[config.mk]
export PLATFORM = asap7
export DESIGN_NAME = step_pulse_gen
export DESIGN_NICKNAME = d
export VERILOG_FILES = /design/src/rtl/step_pulse_gen.sv
export SDC_FILE = /design/constraint.sdc
export NUM_CORES = 1
export LEC_CHECK = 0
export ABC_AREA = 1
export BUFFER_PORTS_ARGS = -buffer_cell BUFx4_ASAP7_75t_R
export CORE_MARGIN = 1
export CORE_UTILIZATION = 40
export CORNER = BC
export CTS_CLUSTER_DIAMETER = 30
export CTS_CLUSTER_SIZE = 20
export DETAILED_ROUTE_END_ITERATION = 10
export SLEW_MARGIN = 10
export SYNTH_ARGS = -nofsm -noshare
export SYNTH_HDL_FRONTEND = slang
export SYNTH_SLANG_ARGS = --single-unit
export TNS_END_PERCENT = 5
[constraint.sdc]
# times in ps, capacitances in fF
create_clock -name clk -period 989 [get_ports clk]
set_input_delay 49.45 -clock clk [delete_from_list [all_inputs] [get_ports clk]]
set_output_delay 49.45 -clock clk [all_outputs]
set_load 5 [all_outputs]
[src/rtl/step_pulse_gen.sv]
// Synthetic step source: evenly spaced one-cycle pulses at a mode-selected steps/s, or a 9-second hybrid profile.
// All outputs are registered and line up with the internal counters; no backpressure, start is the only enable.
module step_pulse_gen #(
  parameter int CLK_HZ = 100_000_000,
  parameter int CNT_W  = 27
) (
  input  logic       clk,
  input  logic       reset,
  input  logic       start,
  input  logic [1:0] mode,
  output logic       stepPulse,
  output logic       secTick,
  output logic [3:0] hybridSec,
  output logic [7:0] rate,
  output logic       active,
  output logic       done
);

  typedef enum logic [1:0] {IDLE, RUN, DONE} state_t;

  localparam logic [CNT_W-1:0] SEC_LAST = CNT_W'(CLK_HZ - 1);

  function automatic logic [7:0] fixed_rate(input logic [1:0] m);
    case (m)
      2'b00:   fixed_rate = 8'd32;
      2'b01:   fixed_rate = 8'd64;
      2'b10:   fixed_rate = 8'd128;
      default: fixed_rate = 8'd0;
    endcase
  endfunction

  function automatic logic [7:0] hyb_rate(input logic [3:0] s);
    case (s)
      4'd1:    hyb_rate = 8'd20;
      4'd2:    hyb_rate = 8'd33;
      4'd3:    hyb_rate = 8'd66;
      4'd4:    hyb_rate = 8'd27;
      4'd5:    hyb_rate = 8'd70;
      4'd6:    hyb_rate = 8'd30;
      4'd7:    hyb_rate = 8'd19;
      4'd8:    hyb_rate = 8'd30;
      4'd9:    hyb_rate = 8'd33;
      default: hyb_rate = 8'd0;
    endcase
  endfunction

  // Only a handful of rates exist, so the divide folds to constants.
  function automatic logic [CNT_W-1:0] interval_of(input logic [7:0] r);
    case (r)
      8'd19:   interval_of = CNT_W'(CLK_HZ / 19);
      8'd20:   interval_of = CNT_W'(CLK_HZ / 20);
      8'd27:   interval_of = CNT_W'(CLK_HZ / 27);
      8'd30:   interval_of = CNT_W'(CLK_HZ / 30);
      8'd32:   interval_of = CNT_W'(CLK_HZ / 32);
      8'd33:   interval_of = CNT_W'(CLK_HZ / 33);
      8'd64:   interval_of = CNT_W'(CLK_HZ / 64);
      8'd66:   interval_of = CNT_W'(CLK_HZ / 66);
      8'd70:   interval_of = CNT_W'(CLK_HZ / 70);
      8'd128:  interval_of = CNT_W'(CLK_HZ / 128);
      default: interval_of = '1;
    endcase
  endfunction

  state_t           state_q, state_d;
  logic [CNT_W-1:0] sec_cnt_q, sec_cnt_d;
  logic [CNT_W-1:0] int_cnt_q, int_cnt_d;
  logic [7:0]       pulse_cnt_q, pulse_cnt_d;
  logic [7:0]       rate_q, rate_d;
  logic [3:0]       hyb_q, hyb_d;
  logic             step_q, step_d;
  logic             tick_q, tick_d;
  logic             active_q, active_d;
  logic             done_q, done_d;

  always_comb begin
    state_d     = state_q;
    sec_cnt_d   = sec_cnt_q;
    int_cnt_d   = int_cnt_q;
    pulse_cnt_d = pulse_cnt_q;
    rate_d      = rate_q;
    hyb_d       = hyb_q;

    case (state_q)
      IDLE: begin
        if (start) begin
          state_d     = RUN;
          sec_cnt_d   = '0;
          int_cnt_d   = '0;
          pulse_cnt_d = '0;
          if (mode == 2'b11) begin
            hyb_d  = 4'd1;
            rate_d = hyb_rate(4'd1);
          end else begin
            hyb_d  = 4'd0;
            rate_d = fixed_rate(mode);
          end
        end
      end

      RUN: begin
        if (!start) begin
          state_d     = IDLE;
          sec_cnt_d   = '0;
          int_cnt_d   = '0;
          pulse_cnt_d = '0;
          rate_d      = '0;
          hyb_d       = '0;
        end else if (sec_cnt_q == SEC_LAST) begin
          sec_cnt_d   = '0;
          int_cnt_d   = '0;
          pulse_cnt_d = '0;
          if (mode == 2'b11) begin
            if (hyb_q == 4'd9) begin
              state_d = DONE;
              rate_d  = '0;
            end else if (hyb_q == 4'd0) begin
              hyb_d  = 4'd1;
              rate_d = hyb_rate(4'd1);
            end else begin
              hyb_d  = hyb_q + 4'd1;
              rate_d = hyb_rate(hyb_q + 4'd1);
            end
          end else begin
            hyb_d  = 4'd0;
            rate_d = fixed_rate(mode);
          end
        end else begin
          sec_cnt_d = sec_cnt_q + CNT_W'(1);
          // step_q marks the firing cycle, so the interval restarts right after it.
          if (step_q) begin
            int_cnt_d   = '0;
            pulse_cnt_d = pulse_cnt_q + 8'd1;
          end else begin
            int_cnt_d = int_cnt_q + CNT_W'(1);
          end
        end
      end

      DONE: begin
        if (!start) begin
          state_d = IDLE;
          hyb_d   = '0;
        end
      end

      default: state_d = IDLE;
    endcase

    // Outputs look ahead at next state so they coincide with the counters they describe.
    step_d   = (state_d == RUN) && (int_cnt_d == interval_of(rate_d) - CNT_W'(1)) &&
               (pulse_cnt_d < rate_d);
    tick_d   = (state_d == RUN) && (sec_cnt_d == SEC_LAST);
    active_d = (state_d == RUN);
    done_d   = (state_d == DONE);
  end

  always_ff @(posedge clk or posedge reset) begin
    if (reset) begin
      state_q     <= IDLE;
      sec_cnt_q   <= '0;
      int_cnt_q   <= '0;
      pulse_cnt_q <= '0;
      rate_q      <= '0;
      hyb_q       <= '0;
      step_q      <= 1'b0;
      tick_q      <= 1'b0;
      active_q    <= 1'b0;
      done_q      <= 1'b0;
    end else begin
      state_q     <= state_d;
      sec_cnt_q   <= sec_cnt_d;
      int_cnt_q   <= int_cnt_d;
      pulse_cnt_q <= pulse_cnt_d;
      rate_q      <= rate_d;
      hyb_q       <= hyb_d;
      step_q      <= step_d;
      tick_q      <= tick_d;
      active_q    <= active_d;
      done_q      <= done_d;
    end
  end

  assign stepPulse = step_q;
  assign secTick   = tick_q;
  assign hybridSec = hyb_q;
  assign rate      = rate_q;
  assign active    = active_q;
  assign done      = done_q;

endmodule

**Word level (Yosys, flattened, before mapping)**

Memories as Yosys holds them, arrays and structs flattened.
Index checks and enable logic that the tools add are counted.

- Flip-flop bits (word level): 80
- Memory bits (read-only): 112
- Bits of input ports: 5
- Output and inout bits: 16
- Word-level logic and storage cells: 90
- Memories: 1

- $add $sub $neg: 5
- Magnitude comparators: 1
- Equal/unequal tests: 25
- Mux-type cells: 40
- Reductions and logical operators: 8

Memories:

| name | words | bits a word | rd ports | clocked after Yosys merged registers in | wr ports | RTL line | RTL |
|---|---|---|---|---|---|---|---|
| (no name shown) | 16 | 7 | 1 | 0 | 0 | 33 | `case (s)` |

Operators by type and width:

| kind | count |
|---|---|
| 27-bit case mux with 10 select lines | 1 |
| 27-bit 2-to-1 mux | 7 |
| 27-bit case mux with 2 select lines | 2 |
| 8-bit 2-to-1 mux | 11 |
| 27-bit by 1-bit adder with 27-bit output (second input constant) | 2 |
| 27-bit == test (second input constant) | 2 |
| 8-bit by 5-bit == test with 1-bit output (second input constant) | 4 |
| 8-bit case mux with 2 select lines | 2 |
| 4-bit 2-to-1 mux | 7 |
| 27-bit == test | 1 |
| 27-bit by 1-bit subtractor with 27-bit output (second input constant) | 1 |
| 8-bit by 7-bit == test with 1-bit output (second input constant) | 3 |
| 8-bit case mux with 3 select lines | 1 |
| 8-bit by 6-bit == test with 1-bit output (second input constant) | 2 |
| 2-bit 2-to-1 mux | 6 |
| 4-bit case mux with 3 select lines | 1 |
| 8-bit by 1-bit adder with 8-bit output (second input constant) | 1 |
| 2-bit == test (second input constant) | 4 |
| 8-bit == test (second input constant) | 1 |
| 8-bit less-than comparator | 1 |
| 2-bit by 1-bit == test with 1-bit output (second input constant) | 3 |
| 2-bit case mux with 3 select lines | 1 |
| 5-bit AND reduction | 1 |
| 4-bit by 1-bit adder with 4-bit output (second input constant) | 1 |
| 9 further kinds | 13 |

**Longest topological paths before layout**

Gate-level depths: netlist of run 1.
An unclocked memory read counts as a cell.

- Depth in word-level cells: 14
- Mapped depth: 24
- Depth with buffers taken out: 23

**Worst setup path before layout of run 1**

Ideal clock, no wire load.

- Path type: reg-to-reg
- Start: register, netlist name active
- End: register step_q (netlist: stepPulse)
- Library setup time: 6.2 ps
- Arrival time: 390.9 ps
- Required time: 982.8 ps
- Slack: 591.9 ps
- Stages on the path, launching flop included: 23
- Buffers on the path: 2
- Clock period less this slack: 397.1 ps
- Cell sequence: DFFASRHQNx1 -> INVx3 -> AND3x1 -> BUFx6f -> NAND2x1 -> NOR2x1 -> NAND3x1 -> NOR2x1 -> NOR2x1 -> NOR2x1 -> NAND2x1 -> INVx1 -> OAI21x1 -> NAND2x1 -> NOR2x2 -> BUFx6f -> AOI21x1 -> NAND2x1 -> XNOR2x2 -> NAND2x1 -> NOR2x1 -> NAND3x1 -> NOR2x1

RTL lines:

| what | RTL line | RTL |
|---|---|---|
| end signal: assignment | 176 | `step_q <= step_d;` |
| end: declaration | 70 | `logic step_q, step_d;` |

==> flow_summary.yaml, run 1 <==
detailed_routing:
  drt_iter0_drc: 167
  drc: 0
  route.antenna.remaining_nets: 0
  first_pass_iters: 6
  avgViaCountPerCell: 6.74
  routedWlPerCell_um: 1.88
  dr_total_vias: 7080
  postRouteWirelength_um: 1980
logic_synthesis:
  syn_inst: 862
  synth_area_leaders: "DFFASRHQNx1, NAND2x1, NOR2x1, INVx1, OAI21x1"
  synth_top_area_share_pct: 29.1
  synth_warnings: 1
  yosysUniqueCellTypes: 38
  ys_ff_latch: 78
  avgSynthCellArea_um2: 0.118
  yosysSeqAreaShare_pct: 29.1
  synth_top_cell_by_area: "DFFASRHQNx1"
  syn_area_um2: 101
cells_and_area:
  final_layout_size_suffix_gt1_share_pct: 15.0
  fin_area_um2: 109
  final_cell_mix: "INVx1, NAND2x1, NOR2x1"
  syn_to_final_growth_pct: 7.80
  antenna_cells: 0
  fin_nets: 936
  mostFrequentLayoutCell: "INVx1"
  fin_cells: 1051
  utilization_pct: 44.0
power_and_ir_drop:
  p_leak_nw: 57.4
  powerDensity_nw_per_um2: 2230
  clkPwrFrac_pct: 37.6
  p_seq_share_pct: 30.2
  comb_power_share_pct: 32.2
  peakVddDrop_mv: 0.797
  p_sw_share_pct: 40.0
  p_sw_uw: 97.7
  p_total_uw: 244
  internal_power_uw: 147
critical_path:
  cp.required_ps: 1032
  startpoint: "done$_DFF_PP0_"
  timing.rr.start: "done$_DFF_PP0_"
  crit_type: "flop to flop"
  rr_worst_depth: 19
  start_kind: "flop"
  cp_max_fo: 47
  cp-end-kind: "flop"
  arrival_ps: 571
  reg2reg_to: "stepPulse$_DFF_PP0_"
  r2r_setup_slack_ps: 461
sta:
  rsz0062_at_grt: "false"
  worst-slew-pin-transition_ps: 187
  hold_viol_final: 0
  max_freq_mhz: 1890
  layout_setup_ws_ps: 461
  setup_viol: 0
  hold_slack_ps: 7.48
  relSlewSlack_pct: 41.6
  clock_skew_ps: 4.53
  fin_tns_setup_ps: 0
  min_period_ps: 528
  report.final.slew_viol_count: 0
  min_period_over_period_pct: 53.4
worst_hold_path:
  min_path_type: "primary input to asynchronous set/reset pin"
clock_tree:
  worstSkewPairLatency_ps: 49
  clkTransAtPathRegs_ps: 21
  cts_tree: "done"
  clock_path_buffers: 2
  ctsResizeCount: 0
  numCtsBuffers: 9
  cts_setup_buffers: 0
  cts_hold_buf: 0
  clock-root-buffer: "BUFx4"
  h-tree-depth: 3
  clock_sinks: 78
placed_design:
  placed_cells: 1036
  dpl_cell_area_um2: 107
  gp_congestion: 0.549
  io_buffers: 20
  place_ws_ps: 453
  hpwlAfterDp_um: 1550
grt:
  grt_max_degree: 69
  grt_pass1_wl_um: 3260
  track_usage_pct: 7.80
  gr-total-overflow: 0
  grt_pass1_vias: 6537
floorplanning:
  dieArea_um2: 321
  floorplan.die.width_um: 17.9
  io_pins: 21
  num_rows: 58
  core_area_um2: 249
  start_util_pct: 40.8
  die-height_um: 17.9
flow_run:
  cap_violations: 0
run_status:
  status: "finished, final reports clean"
## critical path, cell delays in order (launching register included)
cell	delay, ps
DFFASRHQNx1	64
INVx2	17
AO21x1	19
BUFx3	38
INVx1	99
AOI21x1	22
NOR2x1	28
NOR2x1	18
NAND2x1	17
INVx1	16
OAI21x1	19
NAND2x1	13
NOR2x2	25
NAND2x1	30
NAND2x1	16
XNOR2x2	27
NAND3x1	10
NOR2x1	11
NAND3x1	11
NOR2x1	10
## flip-flops by register name, indices dropped and copies added, names as in the netlist
register,cells
rate,8
stepPulse,1
hybridSec,4
sec_cnt_q,27
pulse_cnt_q,8
active,1
secTick,1
done,1
int_cnt_q,27
## power by group through the flow
| stage | Clock, mW | Combinational, mW | Sequential [mW] |
|---|---|---|---|
| 2_1_floorplan | 0 | 0.0716 | 0.0754 |
| 3_3_place_gp | 0 | 0.0786 | 0.0760 |
| 3_5_place_dp | 0 | 0.0789 | 0.0760 |
| 4_1_cts | 0.0925 | 0.0791 | 0.0739 |
| 5_1_grt | 0.0959 | 0.0829 | 0.0741 |
| 6_report | 0.0918 | 0.0786 | 0.0739 |
## worst max-delay path by stage
stage	slack, ps	cells after the start	to
after CTS	457	20	stepPulse$_DFF_PP0_
after floorplan	592	22	stepPulse$_DFF_PP0_
after global placement	456	21	stepPulse$_DFF_PP0_
after global routing	432	19	stepPulse$_DFF_PP0_
final	461	19	stepPulse$_DFF_PP0_
after detailed placement	453	21	stepPulse$_DFF_PP0_
## area by class of cell
type | instances | area [µm²]
flip-flops and latches | 78 | 29.6
well taps | 116 | 3.38
repair buffers | 23 | 2.42
fillers | 1353 | 139
inverters | 153 | 6.88
clock inverters | 1 | 0.102
multi-input cells | 588 | 61.8
clock buffers | 14 | 1.87
tie cells | 78 | 3.41
## cells by family after synthesis
kind of cell	after synthesis	share of synthesized area (%)
AOI/OAI and AO/OA	188	20.7
xor gates and xnor gates	18	2.87
buffers and inverters	195	9.96
and+or+nand+nor	382	37.2
other	1	0.0431
DFF	78	29.1
## per-layer routing
layer	up-vias	share of wire, %	routed length [µm]	GRT usage, %
M7	-	0	0	0
M6	0	0	0	0
M5	0	1.3	26	1.57
M4	22	6.7	132	1.35
M3	260	50	986	15.7
M2	3986	42	833	19.3
M1	2812	-	-	-
## synth_stat cells (all sizes together)
library cell / instances
AND2: 35
AND3: 33
AND4: 5
AND5: 1
AO21: 42
AO22: 5
AO32: 27
AOI21: 33
AOI211: 1
AOI22: 8
BUF: 42
DFFASRHQN: 78
INV: 153
NAND2: 130
NAND3: 23
NOR2: 135
NOR3: 12
OA21: 17
OA211: 1
OA22: 1
OAI21: 46
OAI22: 7
OR4: 5
OR5: 3
TIEHI: 1
XNOR2: 7
XOR2: 11
(Power assumes the default switching activity.)
==> run 2, diff against run 1 <==
==> constraint.sdc (replaced) <==
# times in ps, capacitances in fF
create_clock -name clk -period 545 [get_ports clk]
set_input_delay 27.25 -clock clk [delete_from_list [all_inputs] [get_ports clk]]
set_output_delay 27.25 -clock clk [all_outputs]
set_load 5 [all_outputs]
==> run 2 against run 1 <==
Net effect:
- non-clock buffer count is 3 higher
- combinational power is 82% higher
- clock power is 61% higher
- count of clock-buffer cells in the layout is 3 lower
- die area stayed put
- core utilization is 0.059 points lower
- first-iteration DRC count is 44% lower
- fmax is 14% higher
- largest cell class unchanged
==> flow_summary.yaml, run 2 (same netlist as run 1, synthesis figures left out) <==
detailed_routing:
  first_pass_iters: 4
  dr_total_vias: 7045
  drc: 0
  avgViaCountPerCell: 6.68
  drt_iter0_drc: 94
  routedWlPerCell_um: 1.88
  route.antenna.remaining_nets: 0
  postRouteWirelength_um: 1980
clock_tree:
  cts_hold_buf: 0
  h-tree-depth: 3
  cts_setup_buffers: 0
  worstSkewPairLatency_ps: 50
  numCtsBuffers: 9
  cts_tree: "done"
  ctsResizeCount: 0
  clock_sinks: 78
  clock_path_buffers: 2
  clock-root-buffer: "BUFx4"
  clkTransAtPathRegs_ps: 20
power_and_ir_drop:
  p_leak_nw: 57.2
  p_sw_uw: 183
  internal_power_uw: 242
  clkPwrFrac_pct: 34.9
  p_seq_share_pct: 31.6
  comb_power_share_pct: 33.6
  powerDensity_nw_per_um2: 3880
  p_total_uw: 424
  p_sw_share_pct: 43.0
  peakVddDrop_mv: 1.75
sta:
  min_period_over_period_pct: 85.0
  worst-slew-pin-transition_ps: 186
  clock_skew_ps: 4.76
  rsz0062_at_grt: "false"
  layout_setup_ws_ps: 81.8
  fin_tns_setup_ps: 0
  setup_viol: 0
  relSlewSlack_pct: 42.0
  report.final.slew_viol_count: 0
  min_period_ps: 463
  max_freq_mhz: 2160
  hold_viol_final: 0
critical_path:
  crit_family: "simple AND/OR/NAND/NOR gates"
  start_kind: "flop"
  cp.required_ps: 589
  cpMostUsedCell: "NOR2x2"
  crit_type: "flop to flop"
  path_buf_inv: 2
  arrival_ps: 507
  max_stage_delay_ps: 61
  cp-end-kind: "flop"
  startpoint: "active$_DFF_PP0_"
  timing.rr.start: "active$_DFF_PP0_"
  slowest_stage: "DFFASRHQNx1"
  crit_path_cell_trace: "INVx3 > AND3x1 > INVx2 > AOI21x1 > NOR2x2 > OAI21x1 > NOR2x2 > NAND2x2 > NOR2x2 > NOR2x2 > NAND2x2 > NOR2x2 > NAND2x1 > NAND2x1 > XNOR2x2 > NAND3x1 > NOR2x1 > NAND3x1 > NOR2x1"
  cp_max_fo: 11
run_status:
  status: "finished, final reports clean"
flow_run:
  cap_violations: 0
placed_design:
  place_ws_ps: 92.2
  gp_congestion: 0.561
  hpwlAfterDp_um: 1540
  io_buffers: 20
cells_and_area:
  syn_to_final_growth_pct: 7.66
  reg_top3: "int_cnt_q: 27 flops, sec_cnt_q: 27 flops"
  final_cell_mix: "INVx1, NAND2x1, NOR2x1"
  fin_nets: 939
  antenna_cells: 0
  mostFrequentLayoutCell: "INVx1"
  final_layout_size_suffix_gt1_share_pct: 15.2
floorplanning:
  floorplan.die.width_um: 17.9
  die-height_um: 17.9
  num_rows: 58
  dieArea_um2: 321
  io_pins: 21
  start_util_pct: 40.8
  core_area_um2: 249
worst_hold_path:
  min_path_type: "primary input to flop"
  min_from: "start"
grt:
  grt_pass1_vias: 6457
  grt_pass1_wl_um: 3200
  gr-total-overflow: 0
  grt_max_degree: 52
  track_usage_pct: 7.63
[run 2: cell types whose count changed in the layout (fill, tap and decap cells not counted), sizes merged]
cell / before / now
INV: 154 / 157
[run 2: worst paths after layout]
path | endpoint | slack [ps] | cells after the start
max in group asynchronous | int_cnt_q[0]$_DFF_PP0_ | 432 | 3
min | done$_DFF_PP0_ | 10 | 2
max reg2reg | stepPulse$_DFF_PP0_ | 82 | 19
min in group asynchronous | int_cnt_q[24]$_DFF_PP0_ | 21 | 2
max | stepPulse$_DFF_PP0_ | 82 | 19
min reg2reg | rate[0]$_DFF_PP0_ | 43 | 1
[run 2: final cells by class]
type                    count  area, µm²
clock inverters             4      0.350
flip-flops and latches     78       29.6
multi-input cells         588       61.8
repair buffers             26       2.57
tie cells                  78       3.41
well taps                 116       3.38
clock buffers              11       1.33
inverters                 153       6.88
fillers                  1340        139
[run 2: worst reg2reg max path: stages (launching register included)]
cell	delay, ps
DFFASRHQNx1	61
INVx3	14
AND3x1	51
INVx2	24
AOI21x1	29
NOR2x2	17
OAI21x1	26
NOR2x2	23
NAND2x2	21
NOR2x2	21
NOR2x2	16
NAND2x2	13
NOR2x2	26
NAND2x1	33
NAND2x1	16
XNOR2x2	27
NAND3x1	10
NOR2x1	11
NAND3x1	11
NOR2x1	10
[run 2: power by group through the flow]
| stage | combinational (mW) | sequential, mW | clock [mW] |
|---|---|---|---|
| after floorplan | 0.130 | 0.137 | 0 |
| after global placement | 0.143 | 0.138 | 0 |
| after detailed placement | 0.143 | 0.138 | 0 |
| after CTS | 0.143 | 0.134 | 0.150 |
| after global routing | 0.150 | 0.134 | 0.157 |
| final | 0.143 | 0.134 | 0.148 |
[run 2: per-layer routing]
metal	wire (µm)	track usage (%)
M4	123	1.68
M5	19	1.20
M3	969	15.1
M6	1	0
M2	866	19.2
M7	0	0
[run 2: stage by stage]
stage | std cells | utilization [%] | hold WS [ps] | instance area (µm²)
2_1_floorplan | 939 | - | 40.5 | 105
3_3_place_gp | 1039 | 43.3 | 42.8 | 108
3_5_place_dp | 1039 | 43.3 | 43.1 | 108
4_1_cts | 1054 | 43.9 | 7.39 | 109
5_1_grt | 1054 | 43.9 | 6.65 | 109
6_report | 1054 | 43.9 | 9.81 | 109
==> run 3, diff against run 2 <==
--- a/config.mk
+++ b/config.mk
@@ -5,7 +5,7 @@
 export SDC_FILE = /design/constraint.sdc
 export NUM_CORES = 1
 export LEC_CHECK = 0
-export ABC_AREA = 1
+export ABC_AREA = 0
 export BUFFER_PORTS_ARGS = -buffer_cell BUFx4_ASAP7_75t_R
 export CORE_MARGIN = 1
 export CORE_UTILIZATION = 40
==> constraint.sdc (replaced) <==
# times in ps, capacitances in fF
create_clock -name clk -period 400 [get_ports clk]
set_input_delay 20 -clock clk [delete_from_list [all_inputs] [get_ports clk]]
set_output_delay 20 -clock clk [all_outputs]
set_load 5 [all_outputs]
==> run 3 against run 2 <==
Net effect:
- the run now ends with setup timing unresolved
- non-clock buffer count grew 127
- largest power group is now combinational cells
- largest cell class unchanged
- global-route usage grew 1.0 points
- highest routed layer is now M5
- critical endpoint unchanged
- synthesized area shrank 14%
- combinational power grew 41%
- critical path type unchanged
==> flow_summary.yaml, run 3 <==
detailed_routing:
  drt_iter0_drc: 160
  avgViaCountPerCell: 7.32
  first_pass_iters: 4
  routedWlPerCell_um: 2.05
  route.antenna.remaining_nets: 0
  postRouteWirelength_um: 2000
  drc: 0
  dr_total_vias: 7150
floorplanning:
  dieArea_um2: 282
  floorplan.die.width_um: 16.8
  core_area_um2: 215
  num_rows: 54
  io_pins: 21
  die-height_um: 16.8
  start_util_pct: 40.7
logic_synthesis:
  synth_top_area_share_pct: 33.8
  yosysUniqueCellTypes: 46
  synth_top_cell_by_area: "DFFASRHQNx1"
  synth_warnings: 1
  synthTopCellsByCount: "DFFASRHQNx1, INVx1, AO21x1, BUFx2, NAND2x1"
  yosysMostFrequentCell: "DFFASRHQNx1"
  syn_area_um2: 87.4
  synth_area_leaders: "DFFASRHQNx1, OAI21x1, AO21x1, NAND2x1, OA21x2"
  ys_ff_latch: 78
  syn_inst: 681
  ys.flop_type: "DFFASRHQNx1"
  async_flop_share_pct: 100
  avgSynthCellArea_um2: 0.128
  yosysSeqAreaShare_pct: 33.8
critical_path:
  path_buf_inv: 1
  crit_path_cell_trace: "OR4x1 > OR2x2 > OR4x1 > BUFx6f > OR3x1 > OA211x2 > OA211x2 > AO22x2 > OR4x2 > AND4x1 > NAND2x1 > AND5x1 > AND5x1 > AND5x2"
  crit_type: "flop to flop"
  arrival_ps: 475
  max_stage_delay_ps: 55
  cp-end-kind: "flop"
  cp_max_fo: 5
  crit_family: "simple AND/OR/NAND/NOR gates"
  start_kind: "flop"
  cp.required_ps: 436
  slowest_stage: "DFFASRHQNx1"
sta:
  setup_viol: 2
  layout_setup_ws_ps: -38.7
  min_period_ps: 439
  relSlewSlack_pct: 25.1
  min_period_over_period_pct: 110
  clock_skew_ps: 4.33
  report.final.slew_viol_count: 0
  hold_slack_ps: 7.15
  worst-slew-pin-transition_ps: 240
  hold_viol_final: 0
  rsz0062_at_grt: "true"
  max_freq_mhz: 2280
clock_tree:
  clkTransAtPathRegs_ps: 22
  numCtsBuffers: 9
  h-tree-depth: 3
  clock_path_buffers: 2
  clock_sinks: 78
  clock-root-buffer: "BUFx4"
  worstSkewPairLatency_ps: 50
  cts_tree: "done"
power_and_ir_drop:
  clkPwrFrac_pct: 32.9
  peakVddDrop_mv: 1.84
  p_seq_share_pct: 31.7
  comb_power_share_pct: 35.5
  p_sw_share_pct: 40.2
  internal_power_uw: 339
  p_leak_nw: 66.5
  powerDensity_nw_per_um2: 5360
  p_sw_uw: 228
cells_and_area:
  final_layout_size_suffix_gt1_share_pct: 34.4
  syn_to_final_growth_pct: 21.1
  antenna_cells: 0
  fin_nets: 869
  reg_top3: "int_cnt_q: 27 flops, sec_cnt_q: 27 flops"
  final_cell_mix: "BUFx3, DFFASRHQNx1, TIEHIx1"
  mostFrequentLayoutCell: "BUFx3"
  utilization_pct: 49.2
placed_design:
  place_ws_ps: -36.4
  gp_congestion: 0.563
  io_buffers: 20
  hpwlAfterDp_um: 1490
grt:
  track_usage_pct: 8.66
  grt_pass1_vias: 6600
  grt_pass1_wl_um: 3190
  grt_max_degree: 63
  gr-total-overflow: 0
run_status:
  violations: "setup timing"
  status: "complete, but fails checks"
flow_run:
  cap_violations: 0
worst_hold_path:
  min_path_type: "primary input to flop"
## run 3: cell count changes in the layout (fill, tap and decap cells not counted), sizes merged, moves of 20 or more
cell / previous run / this run
BUF: 37 / 163
NOR2: 135 / 24
NAND2: 130 / 40
INV: 157 / 83
OR3: 0 / 38
AND4: 5 / 25
## run 3: power by group through the flow
stage | Clock (mW) | Combinational (mW) | Sequential (mW)
floorplan | 0 | 0.148 | 0.189
global placement | 0 | 0.191 | 0.185
detailed placement | 0 | 0.193 | 0.185
CTS | 0.188 | 0.199 | 0.180
global route | 0.196 | 0.209 | 0.180
finish | 0.186 | 0.201 | 0.180
## run 3: per-layer routing
metal | up-vias | global-route usage, % | wire length, µm
M7 | - | 0 | 0
M6 | 0 | 0 | 0
M5 | 0 | 1.73 | 34
M4 | 34 | 1.61 | 157
M3 | 405 | 18.2 | 1040
M2 | 4005 | 20.4 | 770
M1 | 2706 | - | -
## run 3: repair_timing
action,CTS,global route
gates resized for setup,3,3
hold endpoints to repair,1,0
gates cloned,2,0
setup endpoints to repair,2,2
setup buffers,5,2
pin swaps,17,5
hold buffers,1,0
## run 3: worst min-delay path, stage by stage
cell,delay [ps]
BUFx2,11
BUFx4,21
NAND2x1,12
INVx1,6
## run 3: final timing paths
| path | startpoint | slack, ps | to | cells past startpoint |
|---|---|---|---|---|
| worst max-delay path | sec_cnt_q[20]$_DFF_PP0_ | -39 | stepPulse$_DFF_PP0_ | 14 |
| worst min-delay path | start | 7 | active$_DFF_PP0_ | 4 |
| max in group asynchronous | reset | 275 | int_cnt_q[26]$_DFF_PP0_ | 3 |
| worst max register to register | sec_cnt_q[20]$_DFF_PP0_ | -39 | stepPulse$_DFF_PP0_ | 14 |
| min in group asynchronous | reset | 16 | int_cnt_q[10]$_DFF_PP0_ | 2 |
| worst min register to register | int_cnt_q[20]$_DFF_PP0_ | 46 | int_cnt_q[20]$_DFF_PP0_ | 1 |
## run 3: final cells by class
class	count	area [µm²]
Sequential cell	78	29.6
Tap cell	108	3.15
Tie cell	78	3.41
Multi-Input combinational cell	466	49.8
Timing Repair Buffer	153	14.5
Fill cell	1131	109
Inverter	78	3.63
Clock buffer	10	0.991
Clock inverter	6	0.758
## run 3: cell families (layout without fill, tap and decap cells)
kind of cell,after synthesis,after routing,synth area share [%]
AND/OR/NAND/NOR,255,256,28.4
AO/OA/AOI/OAI,186,186,23.8
buffers and inverters,137,247,9.66
flip-flops,78,78,33.8
XOR/XNOR,20,20,3.70
adder cells (fa/ha/maj),4,4,0.601
other,1,78,0.0501
## run 3: stage by stage
stage | instances | total power, mW | TNS [ps] | cell area, µm²
2_1_floorplan | 758 | 0.336 | -73.2 | 91.2
3_3_place_gp | 951 | 0.376 | -32.5 | 103
3_5_place_dp | 951 | 0.378 | -36.4 | 103
4_1_cts | 975 | 0.567 | -38.0 | 106
5_1_grt | 977 | 0.585 | -59.2 | 106
6_report | 977 | 0.567 | -42.6 | 106
